**config.mk**
```make
export PLATFORM = ihp-sg13g2
export DESIGN_NAME = mem_arbiter
export DESIGN_NICKNAME = d
export VERILOG_FILES = /design/src/rtl/mem_arbiter.sv
export SDC_FILE = /design/constraint.sdc
export NUM_CORES = 1
export LEC_CHECK = 0
export ABC_AREA = 0
export BUFFER_PORTS_ARGS = -buffer_cell sg13g2_buf_1
export CORE_MARGIN = 25
export CORE_UTILIZATION = 45
export DETAILED_ROUTE_END_ITERATION = 8
export PLACE_DENSITY_LB_ADDON = 0.08
export SKIP_CTS_REPAIR_TIMING = 1
export SLEW_MARGIN = 5
export SYNTH_ARGS = -nofsm -noshare
export SYNTH_HDL_FRONTEND = slang
export SYNTH_SLANG_ARGS = --single-unit
```
**constraint.sdc**
```tcl
create_clock -name clk -period 0.92 [get_ports clk]
set_input_delay 0.092 -clock clk [delete_from_list [all_inputs] [get_ports clk]]
set_output_delay 0.092 -clock clk [all_outputs]
set_load 0.02 [all_outputs]
```
**src/rtl/mem_arbiter.sv**
```systemverilog
// Two-requester (fetch / data) arbiter in front of a single-port memory with a
// fixed read latency. One transaction is in flight at a time. Ties between
// fetch and data are broken round-robin.
//
// Handshake: a requester raises req with its address (and, for data, we/wdata)
// and holds them until its ack. gnt pulses for one cycle when the request is
// taken; after that, the requester's address and data inputs are ignored
// until ack. ack pulses for one cycle, and for reads the rdata output is
// updated in that same cycle. A req that is still high in the cycle after ack
// counts as a new request.
module mem_arbiter #(
  parameter int AW  = 16,
  parameter int DW  = 16,
  parameter int LAT = 1   // memory read latency, 1..7
) (
  input  logic          clk,
  input  logic          reset,
  input  logic          f_req,
  input  logic [AW-1:0] f_addr,
  output logic          f_gnt,
  output logic          f_ack,
  output logic [DW-1:0] f_rdata,
  input  logic          d_req,
  input  logic          d_we,
  input  logic [AW-1:0] d_addr,
  input  logic [DW-1:0] d_wdata,
  output logic          d_gnt,
  output logic          d_ack,
  output logic [DW-1:0] d_rdata,
  output logic          mem_en,
  output logic          mem_we,
  output logic [AW-1:0] mem_addr,
  output logic [DW-1:0] mem_wdata,
  input  logic [DW-1:0] mem_rdata,
  output logic          busy,
  output logic [1:0]    dbg_state
);

  typedef enum logic [1:0] {
    S_IDLE   = 2'd0,
    S_ACCESS = 2'd1,
    S_WAIT   = 2'd2,
    S_DONE   = 2'd3
  } state_t;

  // Last WAIT count before moving to DONE (unused when LAT == 1).
  localparam logic [2:0] WAIT_LAST = 3'(LAT - 2);

  state_t        state_q, state_d;
  logic [2:0]    cnt_q, cnt_d;
  logic          last_d_q, last_d_d;   // 1: data was served most recently
  logic          owner_q, owner_d;     // 1: current transaction belongs to data
  logic          we_q, we_d;
  logic [AW-1:0] addr_q, addr_d;
  logic [DW-1:0] wdata_q, wdata_d;
  logic          f_gnt_q, f_gnt_d;
  logic          d_gnt_q, d_gnt_d;
  logic          f_ack_q, f_ack_d;
  logic          d_ack_q, d_ack_d;
  logic [DW-1:0] f_rdata_q, f_rdata_d;
  logic [DW-1:0] d_rdata_q, d_rdata_d;
  logic          pick_data;

  // Data wins when it is alone, or on a tie when fetch was served last.
  assign pick_data = d_req && (!f_req || !last_d_q);

  // Next-state and datapath decisions.
  always_comb begin
    state_d   = state_q;
    cnt_d     = cnt_q;
    last_d_d  = last_d_q;
    owner_d   = owner_q;
    we_d      = we_q;
    addr_d    = addr_q;
    wdata_d   = wdata_q;
    f_gnt_d   = 1'b0;
    d_gnt_d   = 1'b0;
    f_ack_d   = 1'b0;
    d_ack_d   = 1'b0;
    f_rdata_d = f_rdata_q;
    d_rdata_d = d_rdata_q;
    unique case (state_q)
      S_IDLE: begin
        if (f_req || d_req) begin
          state_d  = S_ACCESS;
          owner_d  = pick_data;
          last_d_d = pick_data;
          addr_d   = pick_data ? d_addr : f_addr;
          we_d     = pick_data && d_we;
          wdata_d  = pick_data ? d_wdata : '0;
          f_gnt_d  = !pick_data;
          d_gnt_d  = pick_data;
        end
      end
      S_ACCESS: begin
        cnt_d   = '0;
        state_d = (LAT == 1) ? S_DONE : S_WAIT;
      end
      S_WAIT: begin
        if (cnt_q == WAIT_LAST) begin
          state_d = S_DONE;
        end else begin
          cnt_d = cnt_q + 3'd1;
        end
      end
      S_DONE: begin
        // Read data is valid during DONE; it is captured with the ack.
        state_d = S_IDLE;
        cnt_d   = '0;
        if (owner_q) begin
          d_ack_d = 1'b1;
          if (!we_q) begin
            d_rdata_d = mem_rdata;
          end
        end else begin
          f_ack_d   = 1'b1;
          f_rdata_d = mem_rdata;
        end
      end
      default: state_d = S_IDLE;
    endcase
  end

  // State and datapath registers; reset discards any transaction in flight.
  always_ff @(posedge clk or negedge reset) begin
    if (!reset) begin
      state_q   <= S_IDLE;
      cnt_q     <= '0;
      last_d_q  <= 1'b1;
      owner_q   <= 1'b0;
      we_q      <= 1'b0;
      addr_q    <= '0;
      wdata_q   <= '0;
      f_gnt_q   <= 1'b0;
      d_gnt_q   <= 1'b0;
      f_ack_q   <= 1'b0;
      d_ack_q   <= 1'b0;
      f_rdata_q <= '0;
      d_rdata_q <= '0;
    end else begin
      state_q   <= state_d;
      cnt_q     <= cnt_d;
      last_d_q  <= last_d_d;
      owner_q   <= owner_d;
      we_q      <= we_d;
      addr_q    <= addr_d;
      wdata_q   <= wdata_d;
      f_gnt_q   <= f_gnt_d;
      d_gnt_q   <= d_gnt_d;
      f_ack_q   <= f_ack_d;
      d_ack_q   <= d_ack_d;
      f_rdata_q <= f_rdata_d;
      d_rdata_q <= d_rdata_d;
    end
  end

  assign mem_en    = (state_q == S_ACCESS);
  assign mem_we    = mem_en && we_q;
  assign mem_addr  = addr_q;
  assign mem_wdata = wdata_q;
  assign busy      = (state_q != S_IDLE);
  assign dbg_state = state_q;
  assign f_gnt     = f_gnt_q;
  assign d_gnt     = d_gnt_q;
  assign f_ack     = f_ack_q;
  assign d_ack     = d_ack_q;
  assign f_rdata   = f_rdata_q;
  assign d_rdata   = d_rdata_q;

endmodule

```
### Word-level counts from Yosys, hierarchy flattened

Index checks and enable logic that the tools add are counted.

| word-level totals | value |
|---|---|
| register bits after elaboration | 76 |
| input bits | 69 |
| output and inout bits | 73 |
| word-level logic and storage cells | 55 |

| cells by class | value |
|---|---|
| $add $sub $neg | 1 |
| eq/ne operators | 7 |
| mux-type cells | 15 |
| bitwise gates (word level) | 2 |
| reduce and logical (&&, ||, !) cells | 17 |

Operator list:

| operator | count |
|---|---|
| $mux 16 | 2 |
| $mux 1 | 8 |
| $pmux 2 s4 | 1 |
| $reduce_and 2->1 | 4 |
| $ne 2x2->1 const B | 3 |
| $pmux 3 s2 | 1 |
| $eq 2x2->1 const B | 2 |
| $mux 2 | 2 |
| $reduce_bool 2->1 | 2 |
| $add 3x1->3 const B | 1 |
| $eq 3x3->1 const B | 1 |
| $logic_and 1x1->1 | 3 |
| $logic_not 1->1 | 3 |
| $mux 3 | 1 |
| $reduce_and 3->1 | 1 |
| $eq 2x1->1 const B | 1 |
| $logic_not 2->1 | 1 |
| $logic_or 1x1->1 | 2 |
| $not 1->1 | 2 |
| $reduce_or 2->1 | 1 |

### Depth between registers and ports, before layout

Gate-level depths: netlist of the first run.

| depth | value |
|---|---|
| word-level depth | 6 |
| depth in mapped cells | 7 |
| depth with buffers taken out | 4 |

### Worst setup path after synthesis of the first run

OpenSTA, ideal clock, no wires.

| path | value |
|---|---|
| path type | register to register |
| from | register state_q[1] (netlist: dbg_state[1]) |
| to | register f_rdata_q[0] (netlist: f_rdata[0]) |
| library setup time | 122 ps |
| arrival | 972 ps |
| slack | -174 ps |
| stages on the path, launching flop included | 6 |
| clock period less this slack | 1094 ps |
| cells stage by stage | dfrbpq_1 -> buf_16 -> inv_8 -> nor3_2 -> buf_8 -> mux2_1 |

| on the way | value |
|---|---|
| longest elaborated chain between the ends | 2 |

RTL lines:

| what | RTL line | RTL |
|---|---|---|
| start, declared | 49 | `state_t state_q, state_d;` |
| start signal, assigned | 141 | `state_q <= state_d;` |
| $eq 2x2->1 | 82 | `unique case (state_q)` |
| $reduce_and 2->1 (no source line) | n/a |  |
| end signal, assigned | 152 | `f_rdata_q <= f_rdata_d;` |
| end, declared | 60 | `logic [DW-1:0] f_rdata_q, f_rdata_d;` |

No other way between the ends.
A chain may end at the register's enable or synchronous reset.

### Worst setup path after layout of the first run

| path | value |
|---|---|
| from | register state_q[0] (netlist: dbg_state[0]) |
| to | output mem_we |

| on the way | value |
|---|---|
| longest elaborated chain between the ends | 2 |

RTL lines:

| what | RTL line | RTL |
|---|---|---|
| $eq 2x1->1 | 157 | `assign mem_en = (state_q == S_ACCESS);` |
| $logic_and 1x1->1 | 158 | `assign mem_we = mem_en && we_q;` |
| end, declared | 31 | `output logic mem_we,` |

No other way between the ends.

==> results of run 1 <==
==> flip-flops by register name, summed over array words and instances, names as in the netlist <==
name,flops
d_rdata,16
f_rdata,16
mem_addr,16
mem_wdata,16
cnt_q,3
dbg_state,2
d_ack,1
d_gnt,1
f_ack,1
f_gnt,1
last_d_q,1
owner_q,1
we_q,1
==> power by group through the flow <==
stage | Sequential [mW] | Combinational, mW | Clock (mW)
after global placement | 7.02 | 4.14 | 0
final | 7.01 | 5.19 | 2.17
after floorplan | 7.74 | 1.91 | 0
after detailed placement | 7.03 | 4.18 | 0
after global routing | 7.14 | 5.62 | 2.35
after CTS | 6.99 | 4.21 | 2.21
==> per-layer routing <==
layer / wire length [um] / global-route usage (%)
Metal2: 8285 / 17.02
Metal3: 6600 / 11.09
Metal4: 465 / 0
Metal5: 0 / 0
==> cells by family (layout without fill, tap and decap cells) <==
kind of cell | count (synthesis) | in the layout
AOI/OAI and AO/OA | 57 | 57
xor gates and xnor gates | 1 | 1
buffers and inverters | 46 | 321
DFF | 76 | 76
muxes | 32 | 32
and+or+nand+nor | 67 | 67
==> final timing paths <==
| path | startpoint | end | slack [ns] |
|---|---|---|---|
| min in group clk | d_req | f_gnt | 0.10 |
| worst max register to register | dbg_state[0] | d_rdata[11] | -0.06 |
| worst min-delay path | reset | mem_wdata[4] | 0.06 |
| worst min register to register | owner_q | d_ack | 0.29 |
| max in group asynchronous | reset | d_rdata[11] | 0.61 |
| worst max-delay path | dbg_state[0] | mem_we | -0.08 |
==> layout make-up <==
type | instances | area (um^2) | share of cell area [%]
Clock inverter | 4 | 21.77 | 0.2325
Clock buffer | 17 | 391.9 | 4.184
Timing Repair Buffer | 278 | 3273 | 34.95
Multi-Input combinational cell | 157 | 1802 | 19.24
Inverter | 22 | 150.6 | 1.608
Sequential cell | 76 | 3727 | 39.79
==> cell usage in the layout (no fill, tap or decap), types with 3 or more instances in the layout <==
cell	count
inv_1	23
mux2_2	7
o21ai_1	53
buf_2	10
a21oi_1	3
nor2_1	3
buf_8	40
dlygate4sd3_1	65
mux2_1	25
buf_1	165
nand4_1	33
nand3_1	18
buf_16	5
buf_4	10
dfrbpq_1	74
nand2_1	3
==> per-stage QoR <==
stage | hold WS [ns] | total power, mW
6_report | 0.06430 | 14.37
5_1_grt | 0.04789 | 15.10
4_1_cts | -0.08264 | 13.42
3_5_place_dp | 0.2647 | 11.21
3_3_place_gp | 0.2626 | 11.15
2_1_floorplan | 0.1890 | 9.644
==> results.ini, run 1 <==
[worst_setup_path]
path_class=reg -> out
critPathMaxStageDelay_ns=0.21
cp.buffers_inverters=3
worstRegToRegCells=5
setup.worst_path.start_class=register
critPathArrivalTime_ns=0.90
timing.critical_path.slowest_stage_cell=dfrbpq_2
worstPathCellList=inv_4 -> buf_8 -> nor2_2 -> and2_1 -> buf_8
crit_fanout=4
crit_family=flip-flops
cpMostUsedCell=buf_8
endpoint_kind=output pin
timing.critical_path.depth=5
critical_path_required_ns=0.83

[layout]
num_antenna_cells=0
final_net_count=621
final_cells=554
drive_above_1_share_pct=14.44
post-route-util_pct=72.30
filler_cell_count=532
fin_area_um2=9366
area_growth_pct=57.57

[timing]
hold_viol_final=0
drv_fanout=1
worst_clock_skew_ns=0.005382
layout_setup_ws_ns=-0.07691
grt_setup_unrepaired=yes
worstMarginPinSlew_ns=0.1875
drv_slew=0
setup_violations=32
fin_crit_ns=0.9969
fmaxAchievable_ghz=1.003
timing.max_slew.rel_slack_pct=92.52
fin_crit_sh_pct=108.4
fin_tns_setup_ns=-1.110

[detailed_routing]
drt_iter0_drc=261
route.final.wire_length_um=15350
routed-via-count=3105
dr.pass1.iters=4
avgViaCountPerCell=5.605
drc=0
post_drt_wl_per_cell_um=27.71
route.antenna.remaining_nets=0

[cts]
tritoncts=built
cts_root_buf=buf_4
ctsLongestPathBuffers=2
clock_latency_ns=0.33
cts.htree.levels=4
clkSlewWorstSetupHoldPaths_ns=0.03
cts_sinks=76
cts_bufs_inserted=17

[synth]
syn-instance-count=279
post-synth-top-area-fraction_pct=62.64
main_combinational_cell_family_by_area_after_synthesis=simple AND/OR/NAND/NOR gates
synth_xor_area_share_pct=0.2442
muxShareOfSynthArea_pct=9.982
synthesis.area_per_instance_um2=21.30
synth_area_um2=5944
most_repeated_cell_in_the_gate_level_netlist_after_synthesis=dfrbpq_1
yosys_warnings=1
synth.cells.most_frequent=dfrbpq_1, o21ai_1, nand4_1
fraction_of_the_mapped_netlist_area_in_compound_gates_pct=8.730
synth_area_leader_cell=dfrbpq_1
synth_simple_gate_area_share_pct=11.23
synth_nets=348
sequential_element_share_of_the_synthesized_area_pct=62.64
synth.top_cells.by_area=dfrbpq_1, o21ai_1, mux2_1
number_of_unique_standard_cell_types_used_by_synthesis=25
yosys_register_bits=76
synthFlopType=dfrbpq_1

[pwr]
cell_internal_pwr_mw=10.48
combPwrFrac_pct=36.1
netsw_mw=3.898
pwr-share-seq_pct=48.7
power.share.clock_pct=15.1
swShare_pct=27.12
irDropWorstVdd_mv=20.54
cellLeakagePower_nw=322.8
power.density_nw_per_um2=1535

[global_routing]
track_usage_pct=6.862
grt_remaining_overflow=0
antenna_violations_before_repair=0
grt_pass1_vias=2939
grt_max_degree=17
first_pass_grt_wire_length_um=20380

[die]
floorplan.rows=30
fp.dieH_um=164.9
die_x_um=164.9
initial_core_util_pct=45.88
die_area_um2=27200
tapCellCount=0
io-pin-count=142
floorplan.core_area_um2=12950

[placement]
hpwl_after_detailed_placement_um=11060
placedCellCount=454
post_dp_cell_area_um2=7426
place_ws_ns=-0.009902
port-buffer-count=141
gpl.final_weighted_congestion=0.5322

[run_status]
failed_checks=fanout limit, setup timing
outcome=complete, but fails checks

[worst_hold_path]
min_path_type=in -> async

[run]
maximum_capacitance_violations=0

Note: power is estimated with default switching activity, not from simulation.
==> run 2: changes to the inputs <==
Settings changed: PLACE_DENSITY set to 0.78, PLACE_DENSITY_LB_ADDON 0.08 to unset, SLEW_MARGIN 5 to 0.
==> run 2 against run 1 <==
  * The run ends with hold timing, fanout limit, setup timing unresolved
  * Clock-buffer cell count is the same
  * Wire length is 8.0% higher
  * Worst hold slack got worse by 0.13 ns
  * First-iteration DRC count shrank 15%
  * Final cell count decreased by 0.18%
  * Critical path depth is 2 higher
  * Via count grew 3.6%
  * Power increased by 0.95%
  * Setup slack worse by 0.047 ns
==> results.ini, run 2 (synthesis gave the netlist of run 1 again) <==
[worst_setup_path]
r2r-end=f_rdata[4]
worstRegToRegCells=7  ; +2
critical_path_required_ns=1.13  ; +0.30 ns
r2r_setup_slack_ns=-0.12  ; -0.06 ns
startpoint=dbg_state[1]
crit_path_end=f_rdata[4]
endpoint_kind=register
setup.worst_path.start_class=register
path_class=reg -> reg
critPathArrivalTime_ns=1.26  ; +0.36 ns
r2r-start=dbg_state[1]
crit_fanout=8  ; +4

[run_status]
outcome=complete, but fails checks
failed_checks=hold timing, fanout limit, setup timing

[cts]
ctsLongestPathBuffers=2  ; unchanged
tritoncts=built
clkSlewWorstSetupHoldPaths_ns=0.03  ; about the same
cts_bufs_inserted=17  ; unchanged
cts_root_buf=buf_4
clock_latency_ns=0.33  ; about the same
cts.htree.levels=4  ; unchanged
cts_sinks=76  ; unchanged

[placement]
place_ws_ns=-0.06782  ; -0.05792 ns
gpl.final_weighted_congestion=0.5724  ; +7.6%
port-buffer-count=141  ; unchanged
post_dp_cell_area_um2=7327  ; -1.3%
hpwl_after_detailed_placement_um=11510  ; +4.1%

[timing]
fin_tns_setup_ns=-4.821  ; -3.711 ns
layout_setup_ws_ns=-0.1238  ; -0.04686 ns
setup_violations=67  ; +110%
drv_fanout=1  ; unchanged
fin_crit_sh_pct=113.5  ; +5.1 points
drv_slew=0  ; unchanged
worstMarginPinSlew_ns=0.2184  ; +0.03093 ns
fin_worst_hold_slack_ns=-0.06594  ; -0.1302 ns
timing.max_slew.rel_slack_pct=91.29  ; -1.2 points
fmaxAchievable_ghz=0.9581  ; -4.5%
grt_setup_unrepaired=yes
fin_crit_ns=1.044  ; +0.04686 ns
worst_clock_skew_ns=0.004299  ; -0.001084 ns
hold_viol_final=1  ; +1

[die]
floorplan.rows=30  ; unchanged
io-pin-count=142  ; unchanged
initial_core_util_pct=45.88  ; unchanged
tapCellCount=0  ; unchanged
fp.dieH_um=164.9  ; unchanged
die_area_um2=27200  ; unchanged
floorplan.core_area_um2=12950  ; unchanged
die_x_um=164.9  ; unchanged

[detailed_routing]
route.antenna.remaining_nets=0  ; unchanged
wl_metal4_um=597  ; +28%
metal2_length_um=8816  ; +6.4%
drc=0  ; unchanged
drt_iter0_drc=222  ; -15%
metal3RoutedLength_um=7170  ; +8.6%
route.final.wire_length_um=16580  ; +8.0%
post_drt_wl_per_cell_um=29.99  ; +8.2%
dr.pass1.iters=4  ; unchanged
avgViaCountPerCell=5.816  ; +3.8%
routed-via-count=3216  ; +3.6%

[global_routing]
first_pass_grt_wire_length_um=20540  ; +0.78%
grt_max_degree=17  ; unchanged
antenna_violations_before_repair=0  ; unchanged
track_usage_pct=7.010  ; +0.15 points
grt_pass1_vias=2904  ; -1.2%
grt_remaining_overflow=0  ; unchanged

[layout]
num_antenna_cells=0  ; unchanged
mostFrequentLayoutCell=buf_1
area_growth_pct=56.35
final_net_count=620  ; -0.16%
final_cell_mix=buf_1, dfrbpq_1, dlygate4sd3_1
fin_area_um2=9293  ; -0.77%
drive_above_1_share_pct=14.47  ; +0.026 points

[worst_hold_path]
worst_hold_startpoint=d_wdata[11]
min_path_type=in -> reg

[pwr]
irDropWorstVdd_mv=27.27  ; +33%
cellLeakagePower_nw=332.2  ; +2.9%
power.density_nw_per_um2=1561  ; +1.7%

[run]
maximum_capacitance_violations=0  ; unchanged

run 2: through the flow:
stage / total power [mW] / utilization, % / std cells
global placement: 11.12 / 56.55 / 453
detailed placement: 11.27 / 56.55 / 453
floorplan: 9.644 / - / 279
finish: 14.51 / 71.74 / 553
global route: 15.19 / 71.74 / 553
CTS: 13.46 / 59.75 / 474
run 2: where the power goes:
| group | switching [mW] | internal [mW] | total [mW] |
|---|---|---|---|
| clock | 0.847 | 1.32 | 2.17 |
| sequential | 0.509 | 6.51 | 7.02 |
| combinational | 2.65 | 2.67 | 5.32 |
run 2: worst min path at each step:
| stage | endpoint | slack, ns | depth (start not counted) |
|---|---|---|---|
| 3_3_place_gp | mem_wdata[2] | 0.26 | 3 |
| 3_5_place_dp | mem_wdata[13] | 0.26 | 3 |
| 5_1_grt | mem_wdata[11] | -0.07 | 3 |
| 6_report | mem_wdata[11] | -0.07 | 3 |
| 2_1_floorplan | cnt_q[0] | 0.19 | 0 |
| 4_1_cts | mem_wdata[13] | -0.09 | 3 |
run 2: critical path: stages, from the launching register on:
cell and delay, ns:
dfrbpq_2 0.19, buf_1 0.10, buf_8 0.09, inv_8 0.02, nor3_2 0.13, buf_2 0.13
buf_8 0.09, mux2_2 0.17
run 2: layer usage:
layer | vias up | GRT usage (%) | part of all wire, %
Metal4 | 0 | 0 | 3.6
Metal2 | 1502 | 16.73 | 53
Metal1 | 1602 | - | -
Metal5 | - | 0 | 0
Metal3 | 112 | 11.84 | 43
run 2: cell type report:
type / instances / area (um^2)
flip-flops and latches: 76 / 3727
clock buffers: 17 / 391.9
repair buffers: 277 / 3201
fillers: 503 / 3661
inverters: 22 / 147.0
clock inverters: 4 / 21.77
multi-input cells: 157 / 1805
==> run 3: changes to the inputs <==
Settings changed: CELL_PAD_IN_SITES_DETAIL_PLACEMENT set to 2, CELL_PAD_IN_SITES_GLOBAL_PLACEMENT set to 2, CORE_UTILIZATION 45 to 29, PLACE_DENSITY 0.78 to unset, PLACE_DENSITY_LB_ADDON set to 0.1, SKIP_CTS_REPAIR_TIMING 1 to unset.
==> run 3 against run 2 <==
  * Core utilization decreased by 22 points
  * The run ends with fanout limit, setup timing unresolved
  * Setup slack improved by 0.010 ns
  * Largest cell class unchanged
  * Clock power increased by 82%
  * Critical path type unchanged
  * Highest routed layer unchanged
  * Power increased by 18%
==> results.ini, run 3 (synthesis gave the netlist of run 1 again) <==
[pwr]
cellLeakagePower_nw=710.0  ; +110%
irDropWorstVdd_mv=16.88  ; -38%
power.density_nw_per_um2=1714  ; +9.7%

[die]
floorplan.rows=37  ; +23%
die_x_um=193.2  ; +17%
floorplan.core_area_um2=19940  ; +54%
tapCellCount=0  ; unchanged
fp.dieH_um=193.2  ; +17%
io-pin-count=142  ; unchanged
initial_core_util_pct=29.81  ; -16 points
die_area_um2=37310  ; +37%

[worst_setup_path]
critPathMaxStageDelay_ns=0.21  ; +0.02 ns
r2r-end=d_rdata[2]
r2r-start=dbg_state[1]
timing.critical_path.slowest_stage_cell=dfrbpq_2
critPathArrivalTime_ns=1.20  ; -0.06 ns
endpoint_kind=register
worstPathCellList=buf_1 -> and3_1 -> nor2b_2 -> buf_8 -> buf_16 -> mux2_1
worstRegToRegCells=6  ; -1
path_class=reg -> reg
critical_path_required_ns=1.09  ; -0.04 ns
r2r_setup_slack_ns=-0.11  ; about the same
setup.worst_path.start_class=register
crit_fanout=6  ; -2

[timing]
fin_crit_ns=1.033  ; -0.01036 ns
grt_setup_unrepaired=yes
fmaxAchievable_ghz=0.9677  ; +1.0%
fin_crit_sh_pct=112.3  ; -1.1 points
worst_clock_skew_ns=0.006810  ; +0.002511 ns
drv_fanout=1  ; unchanged
setup_violations=51  ; -24%
fin_tns_setup_ns=-2.943  ; +1.878 ns
layout_setup_ws_ns=-0.1134  ; +0.01036 ns
hold_viol_final=0  ; -1
drv_slew=0  ; unchanged
fin_worst_hold_slack_ns=0.002979  ; +0.06892 ns
worstMarginPinSlew_ns=0.2194  ; +0.001009 ns
timing.max_slew.rel_slack_pct=91.25  ; about the same

[global_routing]
grt_pass1_vias=3489  ; +20%
track_usage_pct=6.554  ; -0.46 points
antenna_violations_before_repair=0  ; unchanged
grt_remaining_overflow=0  ; unchanged
grt_max_degree=17  ; unchanged
first_pass_grt_wire_length_um=26570  ; +29%

[placement]
port-buffer-count=141  ; unchanged
hpwl_after_detailed_placement_um=13650  ; +19%
placedCellCount=460  ; +1.5%
gpl.final_weighted_congestion=0.5577  ; -2.6%

[detailed_routing]
drc=0  ; unchanged
drt_iter0_drc=111  ; -50%
metal2_length_um=10470  ; +19%
route.antenna.remaining_nets=0  ; unchanged
routed-via-count=3071  ; -4.5%
metal3RoutedLength_um=7833  ; +9.2%
dr.pass1.iters=6  ; +2
post_drt_wl_per_cell_um=32.51  ; +8.4%
avgViaCountPerCell=5.426  ; -6.7%
wl_metal4_um=93  ; -84%
route.final.wire_length_um=18400  ; +11%

[worst_hold_path]
min_delay_worst_endpoint=mem_addr[1]
min_path_type=in -> reg
worst_hold_startpoint=d_addr[1]
hold_depth=3  ; unchanged

[layout]
final_net_count=622  ; +0.32%
area_growth_pct=67.58
mostFrequentLayoutCell=buf_1
post-route-util_pct=49.96  ; -22 points
final_cell_mix=buf_1, dfrbpq_1, o21ai_1
num_antenna_cells=0  ; unchanged
drive_above_1_share_pct=16.08  ; +1.6 points
final_cells=566  ; +2.4%

[cts]
clkSlewWorstSetupHoldPaths_ns=0.03  ; about the same
tritoncts=built
cts_sinks=76  ; unchanged
cts.htree.levels=4  ; unchanged
ctsLongestPathBuffers=2  ; unchanged
cts_bufs_inserted=17  ; unchanged
cts_root_buf=buf_8
clock_latency_ns=0.29  ; -0.04 ns

[run_status]
failed_checks=fanout limit, setup timing
outcome=complete, but fails checks

[run]
maximum_capacitance_violations=0  ; unchanged

==> run 3: cell count changes in the layout (fill, tap and decap cells not counted), sizes merged <==
cell,delta
buf,+26
dlygate4sd3,-13
==> run 3: critical path, delay by kind of cell, from the launching register on <==
family                 cells  cell delay [ns]
multiplexers               1             0.15
flip-flops                 1             0.21
AND/OR/NAND/NOR            2             0.28
buffers and inverters      3             0.27
==> run 3: worst max-delay path by stage <==
stage / start / to / slack, ns / cells past startpoint
after floorplan: dbg_state[1] / f_rdata[0] / -0.1 / 5
after global placement: dbg_state[0] / mem_addr[1] / -0.02 / 6
after detailed placement: dbg_state[0] / mem_addr[15] / -0.04 / 6
after CTS: dbg_state[1] / mem_we / -0.10 / 5
after global routing: dbg_state[1] / d_rdata[2] / -0.16 / 6
final: dbg_state[1] / d_rdata[2] / -0.11 / 6
==> run 3: cell type report <==
type / instances / area [um^2]
fill: 1213 / 9977
sequential: 76 / 3727
timing repair buffer: 279 / 3429
multi-input combinational: 157 / 1807
clock buffer: 28 / 829.2
inverter: 22 / 147.0
clock inverter: 4 / 21.77
==> run 3: routing by layer <==
metal	GRT usage (%)	share of wire, %	up-vias
Metal5	0	0	-
Metal4	0	0.51	0
Metal3	10.12	43	20
Metal2	16.81	57	1430
Metal1	-	-	1621
==> run 3: through the flow <==
step	instance area, um^2	setup slack (ns)	power, mW
after floorplan	5995	-0.09677	9.644
after global placement	7455	-0.01533	11.51
after detailed placement	7455	-0.04499	11.61
after CTS	9397	-0.1025	16.25
after global routing	9961	-0.1558	17.89
final	9961	-0.1134	17.07
==> run 3: power breakdown <==
group / internal, mW / total [mW] / switching [mW]
Combinational: 3.28 / 6.09 / 2.81
Clock: 2.74 / 3.94 / 1.19
Sequential: 6.52 / 7.04 / 0.524
==> run 3: repair_timing <==
item	4_1_cts	5_1_grt
setup buffers	8	16
gates resized for setup	29	40
endpoints found under the hold margin	50	2
setup endpoints to repair	35	73
pin swaps	9	28
hold buffers	49	2
